[src/rtl/mem_arbiter.sv]
// Single-port memory arbiter between I-cache refills and D-cache refill/writeback, one transaction at a time.
// Build option ARB_ROUND_ROBIN_EN: alternate ties against the last owner; default build gives D-cache fixed priority.
module mem_arbiter #(
  parameter int ADDR_W = 32,
  parameter int DATA_W = 32
) (
  input  logic              clk,
  input  logic              rst,
  input  logic [ADDR_W-1:0] i_req_addr,
  input  logic              i_req_valid,
  output logic [DATA_W-1:0] i_req_data,
  output logic              i_req_ready,
  input  logic [ADDR_W-1:0] d_req_addr,
  input  logic              d_req_valid,
  input  logic              d_req_wr,
  input  logic [DATA_W-1:0] d_wr_data,
  output logic [DATA_W-1:0] d_req_data,
  output logic              d_req_ready,
  output logic [ADDR_W-1:0] mem_req_addr,
  output logic [DATA_W-1:0] mem_wr_data,
  output logic              mem_req_valid,
  output logic              mem_req_wr,
  input  logic [DATA_W-1:0] mem_req_data,
  input  logic              mem_req_ready,
  output logic [1:0]        owner
);

  typedef enum logic [1:0] {IDLE, BUSY, DONE} state_t;

  localparam logic [1:0] OWN_NONE = 2'b00;
  localparam logic [1:0] OWN_I    = 2'b01;
  localparam logic [1:0] OWN_D    = 2'b10;

`ifdef ARB_ROUND_ROBIN_EN
  localparam bit ROUND_ROBIN = 1'b1;
`else
  localparam bit ROUND_ROBIN = 1'b0;
`endif

  state_t state;
  logic   last_d;   // last completed owner: 1 = D-cache, 0 = I-cache
  logic   grant_d;

  // D wins alone, or on a tie unless round-robin says it was served last
  always_comb begin
    grant_d = d_req_valid && (!i_req_valid || !ROUND_ROBIN || !last_d);
  end

  always_ff @(posedge clk or posedge rst) begin
    if (rst) begin
      state         <= IDLE;
      last_d        <= 1'b0;
      owner         <= OWN_NONE;
      mem_req_valid <= 1'b0;
      mem_req_wr    <= 1'b0;
      mem_req_addr  <= '0;
      mem_wr_data   <= '0;
      i_req_ready   <= 1'b0;
      i_req_data    <= '0;
      d_req_ready   <= 1'b0;
      d_req_data    <= '0;
    end else begin
      case (state)
        IDLE: begin
          if (i_req_valid || d_req_valid) begin
            mem_req_valid <= 1'b1;
            state         <= BUSY;
            if (grant_d) begin
              owner        <= OWN_D;
              mem_req_addr <= d_req_addr;
              mem_req_wr   <= d_req_wr;
              mem_wr_data  <= d_wr_data;
            end else begin
              owner        <= OWN_I;
              mem_req_addr <= i_req_addr;
              mem_req_wr   <= 1'b0;
              mem_wr_data  <= '0;
            end
          end
        end
        BUSY: begin
          if (mem_req_ready) begin
            mem_req_valid <= 1'b0;
            last_d        <= (owner == OWN_D);
            state         <= DONE;
            if (owner == OWN_D) begin
              d_req_ready <= 1'b1;
              d_req_data  <= mem_req_wr ? '0 : mem_req_data;
            end else begin
              i_req_ready <= 1'b1;
              i_req_data  <= mem_req_data;
            end
          end
        end
        DONE: begin
          i_req_ready <= 1'b0;
          d_req_ready <= 1'b0;
          owner       <= OWN_NONE;
          state       <= IDLE;
        end
        default: state <= IDLE;
      endcase
    end
  end

endmodule

[config.mk]
export PLATFORM = ihp-sg13g2
export DESIGN_NAME = mem_arbiter
export DESIGN_NICKNAME = d
export VERILOG_FILES = /design/src/rtl/mem_arbiter.sv
export SDC_FILE = /design/constraint.sdc
export NUM_CORES = 1
export LEC_CHECK = 0
export BUFFER_PORTS_ARGS = -buffer_cell sg13g2_buf_4
export CORE_MARGIN = 24
export CORE_UTILIZATION = 35
export DETAILED_ROUTE_END_ITERATION = 8
export PLACE_DENSITY = 0.6
export REMOVE_ABC_BUFFERS = 1
export SLEW_MARGIN = 20
export SYNTH_ARGS = -nofsm -noshare
export SYNTH_HDL_FRONTEND = slang
export SYNTH_SLANG_ARGS = --single-unit
[constraint.sdc]
create_clock -name clk -period 7.4 [get_ports clk]
set_input_delay 0.37 -clock clk [delete_from_list [all_inputs] [get_ports clk]]
set_output_delay 0.37 -clock clk [all_outputs]
set_load 0.05 [all_outputs]
==> flow_metrics.env, run 1 <==
export IMPL_final_antenna_net_count=0
export IMPL_crit_type="reg -> reg"
export IMPL_synth_cell_type_count=22
export IMPL_cts_setup_buffers=0
export IMPL_io_buffers=267
export IMPL_ys_warn_count=1
export IMPL_tap_cells=0
export IMPL_swShare_pct=31.95
export IMPL_antenna_cells=0
export IMPL_overflow=0
export IMPL_cp_end_kind="flop"
export IMPL_cts_root_buf="buf_8"
export IMPL_hold_viol=0
export IMPL_synthCells=451
export IMPL_drt_vias_per_instance=5.395
export IMPL_numCtsBuffers=49
export IMPL_gp_congestion=0.6113
export IMPL_cts_tree="built"
export IMPL_setup_viol=0
export IMPL_die_area_um2=50380
export IMPL_drv_slew=0
export IMPL_cts_max_level=5
export IMPL_internal_power_mw=2.704
export IMPL_grt_max_degree=17
export IMPL_fmax_mhz=534.7
export IMPL_synth_area_um2=10900
export IMPL_nets=928
export IMPL_clock_sinks=136
export IMPL_routed_wl_um=28670
export IMPL_finalCritPeriodShare_pct=25.28
export IMPL_drt_initial_drc_count=144
export IMPL_metal3_length_um=15810
export IMPL_grt_pass1_wl_um=41820
export IMPL_worstPathRequired_ns=7.65
export IMPL_dr_pass1_iters=4
export IMPL_power_density_nw_per_um2=246.7
export IMPL_whs_ns=0.1721
export IMPL_violations="max-fanout violations"
export IMPL_num_io_pins=268
export IMPL_peakVddDrop_mv=2.672
export IMPL_setup_tns_ns=0
export IMPL_place_hpwl_um=23980
export IMPL_antenna_found_initial=0
export IMPL_relSlewSlack_pct=87.54
export IMPL_clkPwrFrac_pct=22.9
export IMPL_synth_avg_cell_area_um2=24.16
export IMPL_rsz0062_at_grt="no"
export IMPL_cp_start_kind="flop"
export IMPL_drv_fanout=1
export IMPL_combPwrFrac_pct=36.7
export IMPL_clockBufferDepth=3
export IMPL_maxCapViolations=0
export IMPL_arrival_ns=2.12
export IMPL_top_layer="Metal4"
export IMPL_worst_pin_slew_ns=0.3125
export IMPL_seq_power_share_pct=40.4
export IMPL_crit_fanout=8
export IMPL_area_growth_pct=47.87
export IMPL_ys_ff_latch=136
export IMPL_fin_skew_ns=0.007428
export IMPL_fp_dieH_um=224.5
export IMPL_die_width_um=224.5
export IMPL_num_vias=4316
export IMPL_drive_above_1_share_pct=40.13
export IMPL_wl_metal4_um=49
export IMPL_path_clk_slew_ns=0.03
export IMPL_yosysSeqAreaShare_pct=61.14
export IMPL_routedWlPerCell_um=35.84
export IMPL_grt_pass1_vias=5166
export IMPL_status="complete, but fails checks"
export IMPL_hold_buffers=0
export IMPL_wl_metal2_um=12820
export IMPL_clk_latency_ns=0.37
export IMPL_p_leak_nw=1070
export IMPL_grt_usage_pct=7.629
export IMPL_remaining_drc_errors=0
export IMPL_core_area_um2=30630
export IMPL_cts_resized=0
export IMPL_rows=46
export IMPL_fin_crit_ns=1.870
export IMPL_start_util_pct=35.58
export IMPL_switchingPower_mw=1.270
export IMPL_hold_class="in -> reg"
## path summary, 6_finish.rpt
check	cells past startpoint	startpoint	end	slack, ns
min	3	d_wr_data[29]	mem_wr_data[29]	0.17
max	6	state[1]	d_req_data[9]	5.53
max reg2reg	6	state[1]	d_req_data[9]	5.53
min in group asynchronous	2	rst	mem_req_addr[14]	0.37
min reg2reg	2	mem_wr_data[29]	mem_wr_data[29]	0.30
max in group asynchronous	6	rst	i_req_data[28]	6.05
## worst max-delay path: stages, from the launching register on
cell      delay, ns
dfrbpq_1       0.22
nand3b_1       0.23
nor3_2         0.31
buf_1          0.28
buf_1          0.26
buf_1          0.26
mux2_1         0.21
## cell type report
class	count	area, um^2
Fill cell	1616	14520
Clock buffer	49	1504
Clock inverter	8	43.55
Multi-Input combinational cell	244	3402
Timing Repair Buffer	324	4289
Inverter	39	212.3
Sequential cell	136	6662
## stage by stage
step	power, mW	utilization (%)	area, um^2	setup slack, ns	std cells
floorplan	2.496	-	10280	4.164	419
CTS	4.006	52.61	16110	5.518	800
finish	3.976	52.61	16110	5.530	800
global route	4.130	52.61	16110	5.411	800
detailed placement	3.089	47.55	14570	5.347	743
global placement	3.076	47.55	14570	5.407	743
## logic make-up (layout without fill, tap and decap cells)
logic type | Yosys count | in the layout | share of synthesized area (%)
buf+inv | 71 | 420 | 7.642
mux | 128 | 128 | 21.36
simple gates | 75 | 75 | 6.277
compound gates | 41 | 41 | 3.579
flops | 136 | 136 | 61.14
## flip-flops by register name (all words and copies together), names as in the netlist
signal / cells
owner: 2
i_req_data: 32
mem_req_wr: 1
d_req_data: 32
mem_req_valid: 1
mem_wr_data: 32
d_req_ready: 1
i_req_ready: 1
mem_req_addr: 32
state: 2
## placed cells by master (no fill, tap or decap), drive strengths merged
cell	instances
inv	47
buf	373
nand3b	1
o21ai	36
nand2	2
or2	1
dfrbpq	136
nor2	2
nand3	33
nor2b	33
and2	1
a21o	3
mux2	128
a21oi	1
a22oi	1
nor3	2
## power by group through the flow
stage,registers [mW],logic [mW],clock network [mW]
after CTS,1.61,1.47,0.920
after detailed placement,1.61,1.48,0
after floorplan,2.13,0.368,0
after global routing,1.64,1.53,0.960
after global placement,1.61,1.46,0
final,1.61,1.46,0.912
## per-layer routing
layer,vias to the layer above,GRT usage [%]
Metal5,-,0
Metal4,0,0.06036
Metal3,4,14.87
Metal2,1978,15.55
Metal1,2334,-
## cells in the mapped netlist, drive strengths merged
master / number / area [um^2]
nand3b: 1 / 12.70
buf: 32 / 620.5
nor2: 2 / 14.52
or2: 1 / 9.072
a22oi: 1 / 10.85
nor3: 2 / 25.40
a21o: 3 / 38.10
dfrbpq: 136 / 6662
nand3: 33 / 299.4
and2: 1 / 9.072
nor2b: 33 / 299.4
a21oi: 1 / 14.52
mux2: 128 / 2328
o21ai: 36 / 326.6
inv: 39 / 212.3
nand2: 2 / 14.52
Power figures use the tool's default switching activity.
==> run 2, diff against run 1 <==
- PLACE_DENSITY: 0.6 -> 0.62
- clock period: 7.4 -> 1.5 ns (I/O delays scaled with it)
==> run 2 against run 1 <==
  * The flow still finishes with violations (max-fanout violations)
  * Non-clock buffer count increased by 136
  * Global-route usage rose by 0.64 points
  * First-iteration DRC count increased by 20%
  * Utilization is 7.0 points higher
  * Total power rose to 5.0 times the previous value
  * Clock skew down 0.0019 ns
  * Hold slack got worse by 0.15 ns
==> flow_metrics.env, run 2 (synthesis results as in run 1) <==
export IMPL_rows=46
export IMPL_numCtsBuffers=49
export IMPL_fmax_mhz=803.7
export IMPL_dp_slack_ns=0.2485
export IMPL_worstPathRequired_ns=1.74
export IMPL_power_density_nw_per_um2=1094
export IMPL_dr_pass1_iters=4
export IMPL_violations="max-fanout violations"
export IMPL_hold_viol=0
export IMPL_core_area_um2=30630
export IMPL_num_io_pins=268
export IMPL_drive_above_1_share_pct=36.32
export IMPL_fp_dieH_um=224.5
export IMPL_layout_common_cells="269 x buf_4, 136 x dfrbpq_1, 125 x mux2_1"
export IMPL_status="complete, but fails checks"
export IMPL_area_growth_pct=67.45
export IMPL_grt_usage_pct=8.272
export IMPL_cp_startpoint="state[1]"
export IMPL_antenna_cells=0
export IMPL_cp_end_kind="flop"
export IMPL_cts_max_level=5
export IMPL_fin_ws_ns=0.2558
export IMPL_reg2reg_depth=5
export IMPL_die_width_um=224.5
export IMPL_cts_resized=0
export IMPL_r2r_slack_ns=0.26
export IMPL_fin_crit_ns=1.244
export IMPL_io_buffers=267
export IMPL_cp_start_kind="flop"
export IMPL_whs_ns=0.01912
export IMPL_regToRegEndpoint="d_req_data[13]"
export IMPL_hold_class="in -> reg"
export IMPL_drv_fanout=1
export IMPL_num_vias=4972
export IMPL_design_area_um2=18250
export IMPL_peakVddDrop_mv=8.917
export IMPL_nets=1064
export IMPL_path_clk_slew_ns=0.02
export IMPL_crit_fanout=8
export IMPL_clockBufferDepth=3
export IMPL_grt_pass1_wl_um=46200
export IMPL_overflow=0
export IMPL_final_common_cell="buf_4"
export IMPL_worst_pin_slew_ns=0.2300
export IMPL_p_leak_nw=993.1
export IMPL_drv_slew=0
export IMPL_clock_sinks=136
export IMPL_setup_tns_ns=0
export IMPL_placed_area_um2=14820
export IMPL_clk_latency_ns=0.37
export IMPL_place_hpwl_um=23850
export IMPL_final_antenna_net_count=0
export IMPL_rsz0062_at_grt="no"
export IMPL_drt_vias_per_instance=5.312
export IMPL_gp_congestion=0.6227
export IMPL_antenna_found_initial=0
export IMPL_die_area_um2=50380
export IMPL_routed_wl_um=31490
export IMPL_fin_skew_ns=0.005568
export IMPL_finalCritPeriodShare_pct=82.95
export IMPL_crit_type="reg -> reg"
export IMPL_setup_viol=0
export IMPL_grt_max_degree=17
export IMPL_tap_cells=0
export IMPL_hold_path_end="mem_req_addr[13]"
export IMPL_worstHoldStart="i_req_addr[13]"
export IMPL_grt_pass1_vias=5812
export IMPL_routedWlPerCell_um=33.64
export IMPL_min_path_cells=3
export IMPL_r2r_start="state[1]"
export IMPL_start_util_pct=35.58
export IMPL_cts_tree="built"
export IMPL_relSlewSlack_pct=90.83
export IMPL_arrival_ns=1.49
export IMPL_cts_root_buf="buf_8"
export IMPL_remaining_drc_errors=0
export IMPL_drt_initial_drc_count=173
export IMPL_maxCapViolations=0
export IMPL_nFillCells=1421
## run 2: cell types whose count changed in the layout (fill, tap and decap cells not counted)
cell,change
buf_8,+4
buf_2,+13
dlygate4sd3_1,+115
buf_4,+2
buf_1,+2
## run 2: worst max-delay path by stage
stage	endpoint	slack, ns
2_1_floorplan	mem_req_addr[0]	-1.74
3_3_place_gp	d_req_data[14]	0.31
3_5_place_dp	d_req_data[15]	0.25
4_1_cts	d_req_data[12]	0.23
5_1_grt	d_req_data[26]	0.16
6_report	d_req_data[13]	0.26
## run 2: area by class of cell
cell class	instances	area (um^2)	share of cell area, %
sequential	136	6662	36.51
timing repair buffer	460	6423	35.20
multi-input combinational	244	3402	18.64
clock buffer	49	1504	8.243
inverter	39	212.3	1.163
clock inverter	8	43.55	0.2386
## run 2: stage by stage
stage / instances / power (mW) / utilization, %
floorplan: 419 / 12.31 / -
global placement: 764 / 15.22 / 48.39
detailed placement: 764 / 15.30 / 48.39
CTS: 935 / 20.03 / 59.52
global route: 936 / 20.70 / 59.57
finish: 936 / 19.95 / 59.57
## run 2: power breakdown
part	total [mW]	internal, mW	switching [mW]
Clock	4.48	3.17	1.30
Sequential	7.93	7.25	0.683
Combinational	7.55	3.17	4.38
Total	20.0	13.6	6.37
## run 2: worst max-delay path, cell delays in order, from the launching register on
cell      delay, ns
dfrbpq_1       0.21
nand3b_1       0.24
nor3_2         0.19
buf_8          0.14
buf_1          0.16
mux2_1         0.19
## run 2: metal layers
| layer | track usage, % | vias up | wire, um |
|---|---|---|---|
| Metal1 | - | 2620 | - |
| Metal4 | 0 | 2 | 261 |
| Metal3 | 15.07 | 50 | 15920 |
| Metal2 | 18.29 | 2300 | 15300 |
| Metal5 | 0 | - | 7 |
## run 2: what timing repair did
action / 4_1_cts / 5_1_grt
setup buffers: 0 / 0
endpoints found under the setup margin: 0 / 0
hold buffers: 114 / 1
endpoints found under the hold margin: 126 / 1
==> run 3, diff against run 2 <==
- ABC_AREA: not set -> 1
- clock period: 1.5 -> 1 ns (I/O delays scaled with it)
==> run 3 against run 2 <==
  * The run still ends with max-fanout violations unresolved
  * Synthesized area rose by 4.1%
  * Combinational power increased by 63%
  * Register-to-register slack worse by 0.21 ns
  * Clock-buffer cell count unchanged
  * Sequential cell count unchanged
  * Largest cell class is now non-clock buffers
==> flow_metrics.env, run 3 <==
export IMPL_status="complete, but fails checks"
export IMPL_violations="max-fanout violations"
export IMPL_antenna_found_initial=0
export IMPL_hold_viol=0
export IMPL_cts_max_level=5
export IMPL_maxCapViolations=0
export IMPL_tap_cells=0
export IMPL_netlist_top_cells_area="dfrbpq_1 59%, nand2_1 6.9%, o21ai_1 5.4%"
export IMPL_switchingPower_mw=10.14
export IMPL_worstPathRequired_ns=1.23
export IMPL_cts_root_buf="buf_8"
export IMPL_fin_ws_ns=0.04488
export IMPL_routed_wl_um=34150
export IMPL_nets=1361
export IMPL_finalPower_mw=30.58
export IMPL_combPwrFrac_pct=40.1
export IMPL_internal_power_mw=20.43
export IMPL_grt_pass1_vias=6686
export IMPL_clockBufferDepth=3
export IMPL_cp_start_kind="flop"
export IMPL_ys_flop_type="dfrbpq_1"
export IMPL_dp_cells=1028
export IMPL_antenna_cells=0
export IMPL_fin_skew_ns=0.005988
export IMPL_synth_avg_cell_area_um2=16.30
export IMPL_placed_area_um2=15990
export IMPL_yosysSeqAreaShare_pct=58.74
export IMPL_start_util_pct=36.24
export IMPL_whs_ns=0.05242
export IMPL_layout_common_cells="281 x buf_4, 134 x dfrbpq_1, 132 x dlygate4sd3_1"
export IMPL_drt_vias_per_instance=5.070
export IMPL_yosys_area_top_type="dfrbpq_1"
export IMPL_dp_slack_ns=-0.005749
export IMPL_ys_warn_count=1
export IMPL_arrival_ns=1.19
export IMPL_clk_latency_ns=0.37
export IMPL_relSlewSlack_pct=90.57
export IMPL_path_clk_slew_ns=0.03
export IMPL_area_growth_pct=78.32
export IMPL_drv_fanout=1
export IMPL_overflow=0
export IMPL_die_width_um=228.0
export IMPL_fmax_mhz=1047
export IMPL_peakVddDrop_mv=32.46
export IMPL_worst_pin_slew_ns=0.2365
export IMPL_clock_sinks=136
export IMPL_synth_area_um2=11340
export IMPL_fp_dieH_um=228.0
export IMPL_drive_above_1_share_pct=37.47
export IMPL_rsz0062_at_grt="yes"
export IMPL_crit_type="reg -> reg"
export IMPL_die_area_um2=51990
export IMPL_ys_top_cells_by_count="136 x dfrbpq_1, 108 x nand2_1, 71 x inv_1"
export IMPL_crit_fanout=6
export IMPL_rows=46
export IMPL_nFillCells=1476
export IMPL_layout_cells_non_filler=1233
export IMPL_core_area_um2=31300
export IMPL_setup_viol=0
export IMPL_remaining_drc_errors=0
export IMPL_place_hpwl_um=25500
export IMPL_cp_end_kind="flop"
export IMPL_grt_max_degree=17
export IMPL_clkPwrFrac_pct=22.2
export IMPL_drt_initial_drc_count=330
export IMPL_p_leak_nw=927.7
export IMPL_numCtsBuffers=49
export IMPL_fin_crit_ns=0.9551
export IMPL_final_antenna_net_count=0
export IMPL_cts_tree="built"
export IMPL_synth_most_common_cell="dfrbpq_1"
export IMPL_ys_ff_latch=136
export IMPL_io_buffers=267
export IMPL_grt_pass1_wl_um=50260
export IMPL_hold_class="in -> async"
export IMPL_num_io_pins=268
export IMPL_drv_slew=0
export IMPL_num_vias=6251
export IMPL_power_density_nw_per_um2=1512
export IMPL_grt_usage_pct=8.717
export IMPL_finalCritPeriodShare_pct=95.51
export IMPL_gp_congestion=0.5920
export IMPL_seq_power_share_pct=37.7
export IMPL_swShare_pct=33.17
export IMPL_synth_cell_type_count=20
export IMPL_yosys_area_top_type_share_pct=58.74
export IMPL_design_area_um2=20230
export IMPL_final_common_cell="buf_4"
export IMPL_dr_pass1_iters=4
export IMPL_routedWlPerCell_um=27.69
export IMPL_synthCells=696
run 3: cell types whose count changed in the layout (fill, tap and decap cells not counted), moves of 25 or more:
| cell | change |
|---|---|
| o21ai_1 | +32 |
| nand2_1 | +98 |
| nor3_1 | +25 |
| nand2_2 | +38 |
| inv_1 | +32 |
| a21oi_1 | +32 |
| nand3_1 | -31 |
| nor2_1 | +61 |
| nand2b_1 | +33 |
| mux2_1 | -125 |
run 3: path summary, 6_finish.rpt:
kind,from,end,slack (ns),cells past startpoint
max reg2reg,state[1],mem_wr_data[8],0.04,8
min,rst,mem_req_addr[12],0.05,3
max,state[1],mem_wr_data[8],0.04,8
min in group clk,d_req_valid,mem_wr_data[29],0.08,6
min reg2reg,i_req_data[12],i_req_data[12],0.29,2
max in group asynchronous,rst,mem_wr_data[26],0.61,5
run 3: cell families after synthesis:
logic type	Yosys count	synth area share [%]
compound gates	102	8.223
simple gates	340	24.89
buf+inv	118	8.143
flops	136	58.74
run 3: stage by stage:
step                      setup TNS (ns)  util (%)
final                                  0     64.62
after global placement                 0     51.10
after CTS                              0     63.09
after detailed placement        -0.01219     51.10
after global routing              -1.936     64.62
after floorplan                  -386.18         -
run 3: critical path: stages (launching register included):
cell and delay (ns):
dfrbpq_2 0.19, inv_4 0.04, nand2_1 0.09, nor2_2 0.12, buf_8 0.10, buf_1 0.08, buf_2 0.10, nand2_1 0.06
o21ai_1 0.05
run 3: timing repair:
action                                  4_1_cts  5_1_grt
endpoints found under the hold margin       126        0
gates resized for setup                       3       66
pin swaps                                     0       12
hold buffers                                132        0
endpoints found under the setup margin       16       91
setup buffers                                 6       10
run 3: area by class of cell:
type | count | area [um^2] | area share, %
timing repair buffer | 525 | 7688 | 38.01
sequential | 136 | 6666 | 32.96
multi-input combinational | 442 | 3919 | 19.38
clock buffer | 49 | 1504 | 7.437
inverter | 73 | 404.6 | 2.001
clock inverter | 8 | 43.55 | 0.2153
run 3: routing by layer:
layer	up-vias	global-route usage, %	wire length, um
Metal4	0	0.1695	588
Metal3	66	12.28	13420
Metal2	2839	23.68	20140
Metal1	3346	-	-
Metal5	-	0	0
run 3: power groups by stage:
stage | clock [mW] | combinational [mW] | sequential, mW
final | 6.79 | 12.3 | 11.5
after floorplan | 0 | 2.17 | 15.3
after global placement | 0 | 11.3 | 11.5
after global routing | 7.13 | 13.0 | 11.7
after detailed placement | 0 | 11.3 | 11.6
after CTS | 6.82 | 11.8 | 11.5
